[src/rtl/laplacian_window_gen.sv]
// Streaming 3x3 window generator: two line buffers plus a 3x3 shift window,
// emitting one registered neighbourhood per fully-interior centre pixel.
module laplacian_window_gen #(
  parameter int unsigned IMG_W  = 64,
  parameter int unsigned IMG_H  = 64,
  parameter int unsigned DATA_W = 8
) (
  input  logic              clk,
  input  logic              rst,
  input  logic [DATA_W-1:0] pix_in,
  input  logic              pix_valid,
  input  logic              pix_sof,
  output logic              pix_ready,
  output logic [DATA_W-1:0] p1,
  output logic [DATA_W-1:0] p2,
  output logic [DATA_W-1:0] p3,
  output logic [DATA_W-1:0] p4,
  output logic [DATA_W-1:0] p5,
  output logic [DATA_W-1:0] p6,
  output logic [DATA_W-1:0] p7,
  output logic [DATA_W-1:0] p8,
  output logic [DATA_W-1:0] p9,
  output logic              win_valid,
  input  logic              win_ready
);

  localparam int unsigned CW = (IMG_W > 1) ? $clog2(IMG_W) : 1;
  localparam int unsigned RW = (IMG_H > 1) ? $clog2(IMG_H) : 1;

  logic [CW-1:0]     col, cur_col, nxt_col;
  logic [RW-1:0]     row, cur_row, nxt_row;
  logic              acc, qual;
  logic [DATA_W-1:0] lb0 [IMG_W];
  logic [DATA_W-1:0] lb1 [IMG_W];
  logic [DATA_W-1:0] lb0_rd, lb1_rd;

  assign pix_ready = !rst && (!win_valid || win_ready);
  assign acc       = pix_valid && pix_ready;

  // Effective position of the incoming pixel (sof forces origin) and its successor
  always_comb begin
    cur_col = col;
    cur_row = row;
    nxt_col = '0;
    nxt_row = '0;
    if (pix_sof) begin
      cur_col = '0;
      cur_row = '0;
    end
    if (cur_col == CW'(IMG_W - 1)) begin
      nxt_col = '0;
      nxt_row = (cur_row == RW'(IMG_H - 1)) ? '0 : cur_row + RW'(1);
    end else begin
      nxt_col = cur_col + CW'(1);
      nxt_row = cur_row;
    end
  end

  assign qual   = (cur_row >= RW'(2)) && (cur_col >= CW'(2));
  assign lb0_rd = lb0[cur_col];
  assign lb1_rd = lb1[cur_col];

  // Line buffers are plain RAM: no reset, writes only on accept
  always_ff @(posedge clk) begin
    if (acc) begin
      lb1[cur_col] <= lb0_rd;
      lb0[cur_col] <= pix_in;
    end
  end

  always_ff @(posedge clk) begin
    if (rst) begin
      col       <= '0;
      row       <= '0;
      win_valid <= 1'b0;
      p1 <= '0; p2 <= '0; p3 <= '0;
      p4 <= '0; p5 <= '0; p6 <= '0;
      p7 <= '0; p8 <= '0; p9 <= '0;
    end else if (acc) begin
      p1 <= p2; p2 <= p3; p3 <= lb1_rd;
      p4 <= p5; p5 <= p6; p6 <= lb0_rd;
      p7 <= p8; p8 <= p9; p9 <= pix_in;
      col       <= nxt_col;
      row       <= nxt_row;
      win_valid <= qual;
    end else if (win_ready) begin
      win_valid <= 1'b0;
    end
  end

endmodule

[config.mk]
export PLATFORM = ihp-sg13g2
export DESIGN_NAME = laplacian_window_gen
export DESIGN_NICKNAME = d
export VERILOG_FILES = /design/src/rtl/laplacian_window_gen.sv
export SDC_FILE = /design/constraint.sdc
export NUM_CORES = 1
export LEC_CHECK = 0
export BUFFER_PORTS_ARGS = -buffer_cell sg13g2_buf_2
export CAP_MARGIN = 20
export CORE_MARGIN = 22
export CORE_UTILIZATION = 65
export CTS_CLUSTER_SIZE = 7
export DETAILED_ROUTE_END_ITERATION = 6
export GPL_TIMING_DRIVEN = 0
export PLACE_DENSITY = 0.84
export SLEW_MARGIN = 10
export SYNTH_ARGS = -nofsm -noshare
export SYNTH_HDL_FRONTEND = slang
export SYNTH_SLANG_ARGS = --single-unit
[constraint.sdc]
create_clock -name clk -period 2.4 [get_ports clk]
set_input_delay 0.36 -clock clk [delete_from_list [all_inputs] [get_ports clk]]
set_output_delay 0.36 -clock clk [all_outputs]
set_load 0.1 [all_outputs]
* Word-level counts from Yosys, hierarchy flattened
Memories as Yosys holds them, arrays and structs flattened. A register that Yosys moved wholly into a read port is not among the register bits.
Cells that the tools add are included.
** Operators by class
- $add $sub $neg :: 2
- $mul :: 0
- Div/mod/pow operators :: 0
- Magnitude comparators :: 2
- Equal/unequal tests :: 2
- Shift operators :: 0
- Mux-type cells :: 9
- Bitwise operators :: 0
- Reductions and logical operators :: 7
** Operators by type and width (number)
- two-way mux 6 bit :: 5
- adder 6 x 1 -> 6 bit (second input constant) :: 2
- == test 6 bit (second input constant) :: 2
- >= comparator 6 x 2 -> 1 bit (second input constant) :: 2
- two-way mux 1 bit :: 4
- logical AND 1 bit :: 3
- zero test 1 bit :: 2
- nonzero test 2 bit :: 1
- logical OR 1 bit :: 1
** Storage, ports and cells
- Register bits :: 77
- Bits in latches :: 0
- Memory bits (writable) :: 1024
- Bits in read-only memories :: 0
- Bits of input ports :: 13
- Output and inout bits :: 74
- Logic and storage cells :: 35
- Memories :: 2
** Memory list
- lb0 :: depth 64, bits a word 8, read ports 1, clocked after Yosys merged registers in 0, wr ports 1, line 33 : logic [DATA_W-1:0] lb0 [IMG_W];
- lb1 :: depth 64, bits a word 8, read ports 1, clocked after Yosys merged registers in 1, wr ports 1, line 34 : logic [DATA_W-1:0] lb1 [IMG_W];

* Depth between registers and ports, before layout
- Depth in word-level cells :: 6
- Mapped depth :: 14
- Gate-level depth less buffers :: 7

* Least setup slack after synthesis
OpenSTA, ideal clock, no wires.
- Kind :: flip-flop to flip-flop
- From :: register win_valid
- To :: memory lb0[50][0]
- Arrival time :: 1.896 ns
- Slack :: 0.381 ns
- Cell stages (with the launch flop) :: 13
- Cells stage by stage :: dfrbpq_1 -> nand2b_1 -> and2_1 -> buf_1 -> and2_1 -> buf_2 -> buf_8 -> nand3_1 -> buf_2 -> nor2_1 -> buf_2 -> buf_4 -> mux2_1
** Between the ends
- Cells in the longest elaborated chain, start to end :: 6
** Ends and longest elaborated chain
- start, declared :: line 23 : output logic win_valid,
- start signal, assigned :: line 85 : win_valid <= qual;
- zero test 1 bit :: line 37 : assign pix_ready = !rst && (!win_valid || win_ready);
- logical OR 1 bit :: line 37
- logical AND 1 bit :: line 37
- net pix_ready :: line 13 : output logic pix_ready,
- logical AND 1 bit :: line 38 : assign acc = pix_valid && pix_ready;
- two-way mux 1 bit :: line 65 : if (acc) begin
- two-way mux 1 bit (implied by the code) :: line 67 : lb0[cur_col] <= pix_in;
- end, declared :: line 33
The timed path passes the listed nets, and every way through them passes these cells.

* Worst setup path after layout
- From :: input pix_sof
- To :: memory lb1[6][5]
** Between the ends
- Cells in the longest elaborated chain, start to end :: 2
** Ends and longest elaborated chain
- start, declared :: line 12 : input logic pix_sof,
- two-way mux 6 bit (*) :: line 46 : if (pix_sof) begin
- memory (64 x 8 bit)
- end, declared :: line 34
Mark *: on every way between the ends. The rest lies on a longest branch, timed or not.

==> flow_summary_export.csv <==
group,metric,value,unit
routing,wl_per_cell,53.6,microns
critical_path,critPathLaunchType,"input pin",
routing,first_pass_iters,5,
placed_design,portBuffers,76,
routing,routed_wl,362,mm
synth,ys_warn_count,1,
worst_hold_path,hp-class,"in2reg",
synth,ys_ff_latch,1109,
sta,period_share,1.07,
sta,setup_ws,-0.167,ns
floorplanning,core,149000,sq um
sta,hold_viol,0,
cells_and_area,areaGrowthSynthToFinish,27.5,%
global_route,grt_pass1_wl,456,mm
floorplanning,start_util,0.654,
pwr,power_frac_seq,0.529,
global_route,grt_max_degree,17,
clock_network,path_clk_slew,0.02,ns
clock_network,clkSinkCount,1109,
floorplanning,die_h,431,microns
synth,postSynthAreaPerCell,20.1,sq um
routing,viasPerCell,7.67,
critical_path,crit_type,"in2reg",
pwr,power.total,48.1,mW
status,status,"finished, violations left",
cells_and_area,area.sequential,54300,sq um
sta,hold_ws,0.0822,ns
critical_path,cp.arrival,2.84,ns
pwr,p_switching,8.72,mW
global_route,antenna_found_initial,0,
floorplanning,io_pins,87,
routing,drtAntennaViolNets,0,
floorplanning,dieArea,186000,sq um
worst_hold_path,hold_depth,2,
global_route,grt_remaining_overflow,0,
sta,max_slew_margin,0.789,
cells_and_area,multi_input_area,36400,sq um
cells_and_area,antennaDiodeCount,0,
placed_design,gp_congestion,0.578,
cells_and_area,fillers,4422,
worst_hold_path,whs_endpoint,"win_valid$_SDFFE_PP0P_",
cells_and_area,layout_common_cells,"tiehi, dfrbpq_1, mux2_1",
critical_path,r2r_end,"lb1[13][5]$_DFFE_PP_",
pwr,swShare,0.181,
sta,drv_fanout,1,
synth,synthCells,4847,
pwr,clkPwrFrac,0.394,
routing,num_vias,51754,
pwr,peakVddDrop,0.0226,V
flow_run,maxCapViolations,0,
critical_path,r2r_slack,-0.17,ns
clock_network,cts_buffer_depth,4,
global_route,grt_pass1_vias,45791,
placed_design,place_area,109000,sq um
floorplanning,taps,0,
critical_path,cp.required,2.67,ns
synth,syn_area,97500,sq um
status,violations,"max-fanout violations, negative setup slack",
clock_network,cts_hold_buffers,0,
critical_path,end_kind,"flip-flop",
sta,fin_skew,0.0140,ns
floorplanning,core.rowCount,102,
cells_and_area,layout-drive-gt1-share,0.162,
global_route,track_usage,0.232,
sta,worstMarginPinSlew,0.528,ns
routing,drt_iter0_markers,7510,
sta,min_period,2.57,ns
clock_network,clk_latency,0.42,ns
worst_hold_path,hp-start,"rst",
synth,synth_cell_type_count,37,
pwr,p_int,39.4,mW
clock_network,cts_tree,"done",
sta,slew_viol_final,0,
cells_and_area,postLayoutCellArea,124000,sq um
pwr,p_leak,2790,nW
synth,seq_area_frac_synth,0.557,
clock_network,cts_root_buf,"buf_16",
cells_and_area,fin_nets,6764,
critical_path,r2r_cells,13,
floorplanning,die_width,431,microns
clock_network,h-tree-depth,5,
placed_design,dp_hpwl,262,mm
pwr,power_density,387,nW/um^2
pwr,pwr-share-comb,0.077,
cells_and_area,final_common_cell,"tiehi",
routing,drc,0,
placed_design,pre_cts_ws,-1.95,ns
sta,rsz0062_at_grt,"true",
sta,fmax,0.390,GHz
sta,setup_viol,240,
critical_path,crit_path_max_fanout,8,
critical_path,r2r-start,"col[4]$_SDFFE_PP0P_",
clock_network,cts_buffers,208,
registers in the layout, summed over array words and instances (netlist names):
name       count
p6             8
p1             8
p4             8
p7             8
col            6
p3             8
win_valid      1
lb1          512
row            6
p9             8
p5             8
p8             8
lb0          512
p2             8
worst max-delay path by stage:
stage / from / to / slack (ns) / cells past startpoint
2_1_floorplan: win_valid$_SDFFE_PP0P_ / lb0[50][0]$_DFFE_PP_ / 0.38 / 12
3_3_place_gp: pix_sof / p3[0]$_SDFFE_PP0P_ / -0.15 / 11
3_5_place_dp: col[0]$_SDFFE_PP0P_ / p3[7]$_SDFFE_PP0P_ / -1.95 / 17
4_1_cts: col[0]$_SDFFE_PP0P_ / p3[7]$_SDFFE_PP0P_ / -0.04 / 15
5_1_grt: col[1]$_SDFFE_PP0P_ / lb1[27][5]$_DFFE_PP_ / -0.11 / 15
6_report: pix_sof / lb1[6][5]$_DFFE_PP_ / -0.17 / 16
critical path, stage by stage:
cell and delay [ns]:
buf_8 0.07, buf_16 0.07, buf_2 0.12, buf_2 0.15
buf_2 0.20, buf_2 0.19, buf_2 0.22, nor2_1 0.08
buf_2 0.12, buf_1 0.23, nor2_1 0.13, buf_2 0.17
buf_8 0.12, buf_1 0.33, nor2_1 0.15, a21oi_1 0.12
kinds of logic after synthesis:
kind of cell           after synthesis  synth area share
multiplexers                       867             0.163
AO/OA/AOI/OAI                     1084             0.108
other                                1         0.0000744
buffers and inverters              575            0.0716
AND/OR/NAND/NOR                   1210            0.0999
flip-flops                        1109             0.557
XOR/XNOR                             1          0.000149
area by class of cell:
| class | count | area share |
|---|---|---|
| repair buffers | 593 | 0.0641 |
| tie cells | 1109 | 0.0647 |
| plain buffers | 556 | 0.0641 |
| inverters | 12 | 0.000569 |
| clock buffers | 209 | 0.0762 |
| clock inverters | 1 | 0.0000876 |
| multi-input cells | 3162 | 0.293 |
| flip-flops and latches | 1109 | 0.437 |
timing repair:
item                       4_1_cts  5_1_grt
pin swaps                       68       79
setup endpoints to repair      955      714
setup buffers                   16       66
cloned                           0        0
resized for setup              546      234
cell usage after synthesis:
cell,instances,area (sq um)
buf_1,126,914
o21ai_1,364,3300
buf_16,1,45.4
and4_1,22,319
a21oi_1,362,3280
dfrbpq_1,1109,54300
nor2_2,7,76.2
buf_4,167,2420
or4_1,1,14.5
or2_1,10,90.7
nand3b_1,7,88.9
or3_1,1,12.7
inv_2,2,14.5
nand2_2,1,10.9
a221oi_1,22,319
and3_1,11,140
buf_2,194,1760
nor3_1,6,54.4
nor2_1,425,3080
mux2_1,859,15600
a22oi_1,332,3600
nor2b_1,12,109
nor3_2,1,16.3
and2_1,35,318
nand2_1,414,3000
nor4_1,6,65.3
a21o_1,4,50.8
tiehi,1,7.26
mux4_1,8,305
nand4_1,22,240
nor4_2,1,21.8
buf_8,75,1770
nand2b_1,100,907
xnor2_1,1,14.5
inv_1,10,54.4
nor2b_2,1,12.7
nand3_1,127,1150
per-layer routing:
| layer | wire length [microns] | vias up | GRT usage |
|---|---|---|---|
| Metal2 | 132000 | 23775 | 0.482 |
| Metal5 | 15700 | - | 0.0168 |
| Metal4 | 72200 | 1255 | 0.0925 |
| Metal1 | - | 20645 | - |
| Metal3 | 142000 | 6079 | 0.357 |
power groups by stage:
stage	Clock [mW]	Sequential, mW	Combinational, mW
detailed placement	0	25.6	2.79
global placement	0	25.6	2.46
global route	19.3	25.5	3.71
floorplan	0	25.9	1.41
CTS	18.5	25.5	3.12
finish	19.0	25.5	3.68
stage by stage:
step / instances / utilization / TNS, ns
3_5_place_dp: 6466 / 0.734 / -918.59
6_report: 6751 / 0.834 / -9.83
4_1_cts: 6686 / 0.817 / -0.0632
5_1_grt: 6751 / 0.834 / -3.32
3_3_place_gp: 6031 / 0.712 / -4.76
2_1_floorplan: 5955 / - / 0
No activity file was read; power rests on OpenSTA's default activity.
